`src/rtl/serial_arb_pkg.sv`:
```
// Shared types and default constants for the serial source arbiter and
// the queue-side schedulers built around it.
package serial_arb_pkg;

  typedef enum logic [1:0] {
    IDLE  = 2'd0,
    GRANT = 2'd1,
    FLUSH = 2'd2
  } arb_state_t;

  localparam int WORD_BITS_DEF = 8;
  localparam int TIMEOUT_DEF   = 16;

endpackage

```
`src/rtl/serial_source_arbiter_rr_pick.sv`:
```
// Combinational round-robin selector: returns the first asserted request at
// or after rr_ptr, wrapping from N-1 back to 0.
module rr_pick #(
  parameter  int N  = 2,
  localparam int IW = $clog2(N)
) (
  input  logic [N-1:0]  req,
  input  logic [IW-1:0] rr_ptr,
  output logic          valid,
  output logic [IW-1:0] idx
);

  always_comb begin
    int j;
    logic [IW-1:0] j_idx;
    valid = 1'b0;
    idx   = '0;
    j     = 0;
    j_idx = '0;
    for (int i = 0; i < N; i++) begin
      j = int'(rr_ptr) + i;
      if (j >= N) j = j - N;
      j_idx = IW'(j);
      if (!valid && req[j_idx]) begin
        valid = 1'b1;
        idx   = j_idx;
      end
    end
  end

endmodule

```
`src/rtl/serial_source_arbiter.sv`:
```
// Round-robin arbiter granting one serial source a whole word at a time onto
// the shared deserializer, flushing it when a granted source stalls or quits.
module serial_source_arbiter
  import serial_arb_pkg::*;
#(
  parameter  int NUM_REQ        = 2,
  parameter  int WORD_BITS      = WORD_BITS_DEF,
  parameter  int TIMEOUT_CYCLES = TIMEOUT_DEF,
  localparam int IW             = $clog2(NUM_REQ)
) (
  input  logic               clk,
  input  logic               rst_n,
  input  logic [NUM_REQ-1:0] req,
  input  logic [NUM_REQ-1:0] bit_in,
  input  logic [NUM_REQ-1:0] bit_valid,
  input  logic               queue_full,
  output logic [NUM_REQ-1:0] gnt,
  output logic               data_out,
  output logic               write_out,
  output logic               flush_out,
  output logic               abort,
  output logic [IW-1:0]      abort_id
);

  localparam int BW = $clog2(WORD_BITS + 1);
  localparam int TW = $clog2(TIMEOUT_CYCLES + 1);

  arb_state_t        state, state_nxt;
  logic [IW-1:0]     winner, winner_nxt, winner_inc;
  logic [IW-1:0]     rr_ptr, rr_nxt;
  logic [BW-1:0]     bit_cnt, bit_cnt_nxt;
  logic [TW-1:0]     to_cnt, to_cnt_nxt;
  logic [NUM_REQ-1:0] gnt_nxt;
  logic              data_nxt, write_nxt, flush_nxt, abort_nxt;
  logic [IW-1:0]     abort_id_nxt;
  logic              pick_valid;
  logic [IW-1:0]     pick_idx;

  rr_pick #(.N(NUM_REQ)) u_pick (
    .req    (req),
    .rr_ptr (rr_ptr),
    .valid  (pick_valid),
    .idx    (pick_idx)
  );

  assign winner_inc = (winner == IW'(NUM_REQ - 1)) ? '0 : winner + IW'(1);

  always_comb begin
    // NOTE: every variable gets a default before the case so no path can
    // leave one unassigned and infer a latch.
    state_nxt    = state;
    winner_nxt   = winner;
    rr_nxt       = rr_ptr;
    bit_cnt_nxt  = bit_cnt;
    to_cnt_nxt   = to_cnt;
    gnt_nxt      = gnt;
    data_nxt     = 1'b0;
    write_nxt    = 1'b0;
    flush_nxt    = 1'b0;
    abort_nxt    = 1'b0;
    abort_id_nxt = '0;

    unique case (state)
      IDLE: begin
        gnt_nxt = '0;
        if (pick_valid && !queue_full) begin
          state_nxt         = GRANT;
          winner_nxt        = pick_idx;
          gnt_nxt[pick_idx] = 1'b1;
          bit_cnt_nxt       = '0;
          to_cnt_nxt        = '0;
        end
      end

      GRANT: begin
        if (!req[winner]) begin
          // A bit strobed alongside the request drop is deliberately lost.
          state_nxt    = FLUSH;
          gnt_nxt      = '0;
          flush_nxt    = 1'b1;
          abort_nxt    = 1'b1;
          abort_id_nxt = winner;
        end else if (bit_valid[winner]) begin
          write_nxt   = 1'b1;
          data_nxt    = bit_in[winner];
          bit_cnt_nxt = bit_cnt + BW'(1);
          to_cnt_nxt  = '0;
          if (bit_cnt == BW'(WORD_BITS - 1)) begin
            state_nxt = IDLE;
            gnt_nxt   = '0;
            rr_nxt    = winner_inc;
          end
        end else begin
          if (to_cnt != TW'(TIMEOUT_CYCLES)) to_cnt_nxt = to_cnt + TW'(1);
          if (to_cnt >= TW'(TIMEOUT_CYCLES - 1)) begin
            state_nxt    = FLUSH;
            gnt_nxt      = '0;
            flush_nxt    = 1'b1;
            abort_nxt    = 1'b1;
            abort_id_nxt = winner;
          end
        end
      end

      FLUSH: begin
        state_nxt = IDLE;
        gnt_nxt   = '0;
        rr_nxt    = winner_inc;
      end

      default: begin
        state_nxt = IDLE;
        gnt_nxt   = '0;
      end
    endcase
  end

  always_ff @(posedge clk) begin
    // NOTE: sequential state uses non-blocking assignments so every flop
    // samples the pre-edge values regardless of statement order.
    if (!rst_n) begin
      state     <= IDLE;
      winner    <= '0;
      rr_ptr    <= '0;
      bit_cnt   <= '0;
      to_cnt    <= '0;
      gnt       <= '0;
      data_out  <= 1'b0;
      write_out <= 1'b0;
      flush_out <= 1'b0;
      abort     <= 1'b0;
      abort_id  <= '0;
    end else begin
      state     <= state_nxt;
      winner    <= winner_nxt;
      rr_ptr    <= rr_nxt;
      bit_cnt   <= bit_cnt_nxt;
      to_cnt    <= to_cnt_nxt;
      gnt       <= gnt_nxt;
      data_out  <= data_nxt;
      write_out <= write_nxt;
      flush_out <= flush_nxt;
      abort     <= abort_nxt;
      abort_id  <= abort_id_nxt;
    end
  end

endmodule

```
`config.mk`:
```
export PLATFORM = asap7
export DESIGN_NAME = serial_source_arbiter
export DESIGN_NICKNAME = d
export VERILOG_FILES = /design/src/rtl/serial_arb_pkg.sv /design/src/rtl/serial_source_arbiter_rr_pick.sv /design/src/rtl/serial_source_arbiter.sv
export SDC_FILE = /design/constraint.sdc
export NUM_CORES = 1
export LEC_CHECK = 0
export BUFFER_PORTS_ARGS = -buffer_cell BUFx2_ASAP7_75t_R
export CORE_MARGIN = 1.5
export CORE_UTILIZATION = 55
export CORNER = BC
export DETAILED_ROUTE_END_ITERATION = 8
export PLACE_DENSITY = 0.9
export SYNTH_ARGS = -nofsm -noshare
export SYNTH_HDL_FRONTEND = slang
export SYNTH_SLANG_ARGS = --single-unit
```
`constraint.sdc`:
```
# times in ps, capacitances in fF
create_clock -name clk -period 260 [get_ports clk]
set_clock_uncertainty 5 [all_clocks]
set_input_delay 52 -clock clk [delete_from_list [all_inputs] [get_ports clk]]
set_output_delay 52 -clock clk [all_outputs]
set_load 10 [all_outputs]
```
After elaboration in Yosys (flattened, before gate mapping)
Index checks and enable logic that the tools add are counted.
- $lt $le $gt $ge: 8
- add/subtract/negate cells: 6
- mux-type cells: 50
- reductions and logical operators: 17
- equal/unequal tests: 11
- operator list (operator ; count):
    $mux W1 ; 28
    $mux W5 ; 4
    $mux W2 ; 9
    $reduce_and A4 Y1 ; 4
    $mux W4 ; 3
    $pmux W5 S2 ; 1
    $lt A1 B2 Y1 const B ; 4
    $ne A2 B2 Y1 const B ; 4
    $ne A4 B4 Y1 const B ; 2
    $pmux W2 S2 ; 2
    $pmux W4 S2 ; 1
    $reduce_and A2 Y1 ; 3
    $reduce_and A3 Y1 ; 2
    $add A5 B1 Y5 const B ; 1
    $ge A5 B4 Y1 const B ; 1
    $ne A5 B5 Y1 const B ; 1
    $add A4 B1 Y4 const B ; 1
    $eq A4 B3 Y1 const B ; 1
    $reduce_bool A2 Y1 ; 2
    $logic_and A1 B1 Y1 ; 3
    $ne A3 B3 Y1 const B ; 1
    $add A1 B1 Y2 const B ; 1
    $eq A2 B1 Y1 const B ; 1
    $eq A2 B2 Y1 const B ; 1
    other kinds (9) ; 11
- flip-flop bits (word level): 19
- input port bits: 9
- logic and storage cells: 102
- output and inout port bits: 7

Depth between registers and ports, before layout
Gate-level depths: netlist of run 1.
- depth in word-level cells: 14
- mapped depth: 5

By module
A second synthesis of run 1 with hierarchy kept.
- cell total of the unflattened synthesis: 121
- area total of the unflattened synthesis: 14.784 µm²
- by module, submodules not included (module ; instances ; area an instance (µm²) ; sequential area each (µm²) ; cells an instance):
    serial_source_arbiter ; 1 ; 14.536 ; 5.540 ; 118
    rr_pick ; 1 ; 0.248 ; 0.000 ; 3

Worst setup path after synthesis of run 1
No wires, ideal clock.
- path type: register to register
- start point: reg winner
- end point: reg rr_ptr
- cell stages (with the launch flop): 6
- arrival time: 159.1 ps
- period minus slack after synthesis: 179.2 ps
- path slack: 80.8 ps
- data required time: 239.9 ps
- setup time: 15.1 ps
- cells stage by stage: DFFHQNx1 -> INVx2 -> AO211x2 -> AND4x2 -> AO32x1 -> AO21x1
- word-level cells in the longest chain between the ends: 6
- RTL lines (item ; RTL line ; source):
    from (decl) ; serial_source_arbiter.sv:29 ; logic [IW-1:0] winner, winner_nxt, winner_inc;
    from (signal assigned) ; serial_source_arbiter.sv:135 ; winner <= winner_nxt;
    $add A1 B1 Y1 ; serial_source_arbiter.sv:46 ; assign winner_inc = (winner == IW'(NUM_REQ - 1)) ? '0 : winner + IW'(1);
    $mux W1 ; serial_source_arbiter.sv:46 ;
    $mux W1 ; serial_source_arbiter.sv:88 ; if (bit_cnt == BW'(WORD_BITS - 1)) begin
    $mux W1 ; serial_source_arbiter.sv:83 ; end else if (bit_valid[winner]) begin
    $mux W1 ; serial_source_arbiter.sv:76 ; if (!req[winner]) begin
    $pmux W1 S2 ; serial_source_arbiter.sv:63 ; unique case (state)
    to (signal assigned) ; serial_source_arbiter.sv:136 ; rr_ptr <= rr_nxt;
    to (decl) ; serial_source_arbiter.sv:30 ; logic [IW-1:0] rr_ptr, rr_nxt;
Parallel ways exist; a longest one is shown, timed or not. The select of a mux whose other input is x is not followed.
A chain may end at the register's enable or synchronous reset.

Worst setup path in the final report of run 1
Same ends and word-level chain as after synthesis.

==> summary.txt, run 1 <==
Outcome
  – Outcome: complete, no violations

Hold path
  – WHS Endpoint: abort_id$_SDFF_PN0_
  – Worst Hold Depth: 2
  – Beginning of the worst hold path: req[1]
  – Hold WC Path Type: in2reg

Synth
  – Predominant post-synthesis flop cell: DFFHQNx1
  – Count leader, synth: INVx1
  – Number of synthesized register bits: 19
  – Async SR Flop Fraction: 0
  – Yosys Warn Count: 1
  – Mapped Cells: 129
  – Register area share after synthesis: 0.364
  – Post-Synthesis Cell Area: 15.2 sq um
  – Synth area leader: DFFHQNx1
  – Share of Yosys cell area claimed by the top area cell type: 0.364
  – Synth Area per Inst: 0.118 sq um
  – Top cells by count, synth: 24 x INVx1, 19 x DFFHQNx1, 13 x AND2x2
  – Synth top area cells: DFFHQNx1 36%, AO32x1 7.7%, AND2x2 7.5%, INVx1 6.9%, AND3x1 6.3%
  – Synth unique cells: 24
  – Syn nets: 138

Power and ir drop
  – Int Pwr: 0.000156 W
  – Sw power: 0.0000645 W
  – Clock network fraction of design power: 0.249
  – Flop pwr share: 0.529
  – Power density over cell area: 12700 mW/mm^2
  – Sw frac: 0.292
  – Leak: 10.9 nW
  – Comb power frac: 0.222
  – Maximum vdd drop: 4.83 mV

Final layout
  – Layout cell share with drive strength beyond 1: 0.340
  – Final core occ: 0.649
  – Final non-filler cell total: 182
  – ANT cells: 0
  – Area Growth Syn to Fin: 14.5%
  – Final Net Count: 154
  – Layout fillers: 137

Place
  – Dpl hpwl: 217 um
  – Gpl congestion: 0.509
  – Cell count after placement: 178
  – PortBufs: 15

Clock tree
  – Post-CTS sizing: 0
  – CTS Root Buffer Type: BUFx2
  – Clk Latency, worst-skew pair: 34 ps
  – Clk sink count: 19
  – Clk buf depth: 2
  – Reg clk slew, reported paths: 23 ps
  – Postcts setup bufs: 0
  – Hold-fix buffers, CTS: 0
  – TritonCTS clock tree: built
  – CTS H-tree depth: 1
  – CTS buffer count: 3

Route
  – Vias: 1180
  – Drt via density: 6.48
  – DR WL/cell: 1.53 um
  – Initial DRT Pass Iterations: 4
  – Initial DRC Count: 41
  – # DRC: 0
  – Routed Antenna Nets: 0
  – Post-Route WL: 279 um

Floorplan
  – Core Region: 26.9 sq um
  – Die area: 68.3 sq um
  – IO Pins: 16
  – Die Ht: 8.26 um
  – Site Rows: 19
  – Starting Density: 0.567
  – Die X: 8.26 um

Setup path
  – Setup crit start kind: flip-flop
  – Launching point of the worst reg2reg path: winner$_SDFFE_PN0P_
  – CP max FO: 8
  – CP Data Arrival Time: 210 ps
  – Worst r2r dst: rr_ptr$_SDFFE_PN0P_
  – Worst R2R Path Depth: 5
  – Crit Path Category: reg2reg
  – Worst setup EP type: flip-flop
  – CP required: 283 ps
  – R2r setup slk: 73 ps

Global route
  – Total Routing Usage GR: 0.0526
  – Largest net degree at the start of global routing: 29
  – Grt total ovfl: 0
  – Vias in the first global route: 1106
  – First-pass GRT wire length: 470 um

STA
  – Final hold violation count: 0
  – Fmax: 5.35 GHz
  – Min Tclk post-route: 187 ps
  – Final-report setup violation count: 0
  – Worst-Margin Slew: 65.6 ps
  – Slew headroom: 0.795
  – Setup_tns: 0 ps
  – RSZ-0062 raised after global routing: no
  – Final Cycle Share: 0.719
  – Fin. max-slew vios: 0

Flow run
  – MaxCap Viol Count: 0
[layout make-up]
type	count	area, sq um	share of cell area
Clock buffer	4	0.292	0.0167
Inverter	25	1.11	0.0635
Multi-Input combinational cell	81	8.30	0.476
Sequential cell	19	5.54	0.318
Tap cell	38	1.11	0.0635
Timing Repair Buffer	15	1.09	0.0627
[registers in the layout, indices dropped and copies added (netlist names)]
signal,cells
data_out,1
write_out,1
rr_ptr,1
to_cnt,5
state,2
abort_id,1
abort,1
bit_cnt,4
winner,1
gnt,2
[worst max-delay path by stage]
stage,slack (ps),end,start,depth (start not counted)
4_1_cts,74,bit_cnt[0]$_SDFFE_PN0P_,winner$_SDFFE_PN0P_,5
3_5_place_dp,59,gnt[0]$_SDFFE_PN0P_,req[1],6
6_report,73,rr_ptr$_SDFFE_PN0P_,winner$_SDFFE_PN0P_,5
2_1_floorplan,81,rr_ptr$_SDFFE_PN0P_,winner$_SDFFE_PN0P_,5
5_1_grt,68,rr_ptr$_SDFFE_PN0P_,winner$_SDFFE_PN0P_,5
3_3_place_gp,61,rr_ptr$_SDFFE_PN0P_,req[1],6
[worst max-delay path, cell delays in order, from the launching register on]
cell and delay, ps:
DFFHQNx1 54, INVx2 20, AO211x2 31, AND4x2 36, AO32x1 21, AO21x1 14
[cells by family (layout without fill, tap and decap cells)]
family,after synthesis,in the layout,share of synthesized area
buffers and inverters,29,44,0.0919
flip-flops,19,19,0.364
AO/OA/AOI/OAI,32,32,0.243
AND/OR/NAND/NOR,49,49,0.301
[per-stage QoR]
step	instance area, sq um	hold slack (ps)	power (W)	setup slack (ps)
finish	17.4	27.3	0.000221	73.0
global route	17.4	26.9	0.000226	67.6
CTS	17.4	27.3	0.000221	74.0
detailed placement	17.1	42.2	0.000170	58.9
global placement	17.1	41.0	0.000169	61.5
floorplan	15.2	38.4	0.000163	80.8
[cell usage in the layout (no fill, tap or decap)]
cell and instances:
AND4x2 2, OR3x1 8, AO211x2 1, AO21x1 8
AO32x1 10, AND2x4 1, OA211x2 4, INVx2 1
OR2x2 3, INVx1 24, AND3x1 11, AND2x2 13
NOR2x1 1, OA21x2 4, BUFx2 19, AND4x1 2
AND5x1 3, AOI21x1 3, NAND2x2 1, DFFHQNx1 19
AOI221x1 1, OR4x1 1, AOI211x1 1, NAND2x1 3
[routing by layer]
metal | vias up | track usage | wire, um
M7 | - | 0 | 0
M6 | 0 | 0 | 0
M5 | 0 | 0.0166 | 10
M4 | 13 | 0.0242 | 33
M3 | 82 | 0.107 | 144
M2 | 600 | 0.107 | 92
M1 | 485 | - | -
[power by group through the flow]
stage / Sequential [W] / Combinational [W] / Clock (W)
6_report: 0.000117 / 0.0000490 / 0.0000549
4_1_cts: 0.000117 / 0.0000487 / 0.0000550
5_1_grt: 0.000117 / 0.0000509 / 0.0000584
3_3_place_gp: 0.000121 / 0.0000478 / 0
2_1_floorplan: 0.000121 / 0.0000418 / 0
3_5_place_dp: 0.000121 / 0.0000486 / 0
(Power assumes the default switching activity.)
==> run 2, diff against run 1 <==
CORE_UTILIZATION = 51   (was 55)
PLACE_DENSITY = 0.88   (was 0.9)
clock period = 155 ps   (was 260 ps; I/O delays follow)
==> summary.txt, run 2 (synthesis results as in run 1) <==
STA
  – Slew headroom: 0.830
  – Worst-Margin Slew: 54.3 ps
  – Min Tclk post-route: 173 ps
  – Final WS setup: -17.6 ps
  – Fin. max-slew vios: 0
  – Final-report setup violation count: 15
  – Worst Hold Slack: 14.6 ps
  – Fmax: 5.79 GHz
  – Setup_tns: -215 ps
  – Final Cycle Share: 1.11
  – RSZ-0062 raised after global routing: yes
  – Final hold violation count: 0

Route
  – WL M4: 28 um
  – Initial DRT Pass Iterations: 3
  – Routed M2 length: 112 um
  – Drt via density: 6.35
  – DR WL/cell: 1.57 um
  – DR WL M3: 167 um
  – # DRC: 0
  – Routed Antenna Nets: 0
  – Post-Route WL: 324 um
  – Initial DRC Count: 15
  – Vias: 1314

Hold path
  – Worst Hold Depth: 3
  – Hold WC Path Type: in2reg
  – Beginning of the worst hold path: bit_in[1]
  – WHS Endpoint: data_out$_SDFF_PN0_

Place
  – PortBufs: 15
  – Dpl hpwl: 255 um
  – Gpl congestion: 0.497

Setup path
  – Launching point of the worst reg2reg path: winner$_SDFFE_PN0P_
  – Worst r2r dst: rr_ptr$_SDFFE_PN0P_
  – Worst setup EP type: flip-flop
  – CP required: 179 ps
  – R2r setup slk: -18 ps
  – CP Data Arrival Time: 197 ps
  – Crit Path Category: reg2reg
  – Setup crit start kind: flip-flop
  – Worst R2R Path Depth: 5
  – CP max FO: 8

Global route
  – Total Routing Usage GR: 0.0589
  – Largest net degree at the start of global routing: 23
  – Vias in the first global route: 1247
  – Grt total ovfl: 0
  – First-pass GRT wire length: 539 um

Outcome
  – Failing checks: negative setup slack
  – Outcome: finished, violations left

Floorplan
  – Starting Density: 0.550
  – Die area: 71.7 sq um
  – IO Pins: 16
  – Core Region: 27.7 sq um
  – Die X: 8.47 um
  – Die Ht: 8.47 um
  – Site Rows: 19

Final layout
  – Flip-flop count of the largest register after layout: 5
  – Most frequent cells in the layout: 24 x BUFx3, 23 x INVx1, 19 x BUFx2, 18 x DFFHQNx1, 11 x AND2x2
  – ANT cells: 0
  – Area Growth Syn to Fin: 30.4%
  – Largest regs: to_cnt x5, bit_cnt x4
  – Layout cell share with drive strength beyond 1: 0.462
  – Layout fillers: 131
  – Final core occ: 0.717
  – Largest reg by FF count: to_cnt
  – Final Net Count: 179
  – Commonest non-fill, non-tap cell in the layout: BUFx3

Flow run
  – MaxCap Viol Count: 0

Clock tree
  – Clk Latency, worst-skew pair: 34 ps
  – CTS Root Buffer Type: BUFx2
  – Reg clk slew, reported paths: 24 ps
  – CTS buffer count: 3
  – Clk buf depth: 2
  – TritonCTS clock tree: built
  – Clk sink count: 19
  – CTS H-tree depth: 1
  – Hold-fix buffers, CTS: 0

Power and ir drop
  – Maximum vdd drop: 8.48 mV
  – Power density over cell area: 19800 mW/mm^2
  – Leak: 14.1 nW
run 2: how the worst max path moves through the flow:
stage / startpoint / to / cells past startpoint / slack [ps]
finish: winner$_SDFFE_PN0P_ / rr_ptr$_SDFFE_PN0P_ / 5 / -18
floorplan: winner$_SDFFE_PN0P_ / rr_ptr$_SDFFE_PN0P_ / 5 / -20
CTS: winner$_SDFFE_PN0P_ / rr_ptr$_SDFFE_PN0P_ / 5 / -18
global placement: winner$_SDFFE_PN0P_ / rr_ptr$_SDFFE_PN0P_ / 5 / -20
global route: winner$_SDFFE_PN0P_ / bit_cnt[2]$_SDFFE_PN0P_ / 6 / -21
detailed placement: winner$_SDFFE_PN0P_ / rr_ptr$_SDFFE_PN0P_ / 5 / -23
run 2: stage by stage:
stage | worst slack [ps] | area, sq um | cells | total power (W)
after floorplan | -19.6 | 15.3 | 129 | 0.000274
after global placement | -20.2 | 19.1 | 199 | 0.000298
after detailed placement | -23.5 | 19.1 | 199 | 0.000301
after CTS | -18.3 | 19.6 | 205 | 0.000389
after global routing | -21.1 | 19.9 | 207 | 0.000403
final | -17.6 | 19.9 | 207 | 0.000393
run 2: layout make-up:
cell class                      count  area (sq um)  share of cell area
Sequential cell                    19          5.55               0.280
Clock buffer                        4         0.292              0.0147
Timing Repair Buffer               39          3.19               0.161
Inverter                           25          1.14              0.0572
Multi-Input combinational cell     82          8.59               0.432
Tap cell                           38          1.11              0.0558
run 2: power breakdown:
part           internal [W]  total [W]  switching [W]
sequential         0.000191   0.000195     0.00000384
clock             0.0000346  0.0000918      0.0000572
combinational     0.0000525   0.000107      0.0000541
total              0.000278   0.000393       0.000115
run 2: what timing repair did:
action	in CTS	in global routing
resized for setup	2	2
endpoints found under the hold margin	0	0
pin swaps	2	3
setup buffers	1	2
endpoints found under the setup margin	15	15
cloned	1	0
run 2: worst max-delay path, stage by stage (launching register included):
cell and delay (ps):
DFFHQNx2 53, INVx3 13, AO211x2 25, AND4x2 35, AO32x1 21, AO21x1 14
run 2: metal layers:
layer | part of all wire | vias up | track usage
M1 | - | 536 | -
M2 | 0.35 | 684 | 0.122
M3 | 0.52 | 79 | 0.126
M4 | 0.086 | 15 | 0.0118
M5 | 0.049 | 0 | 0.0252
M6 | 0 | 0 | 0
M7 | 0 | - | 0
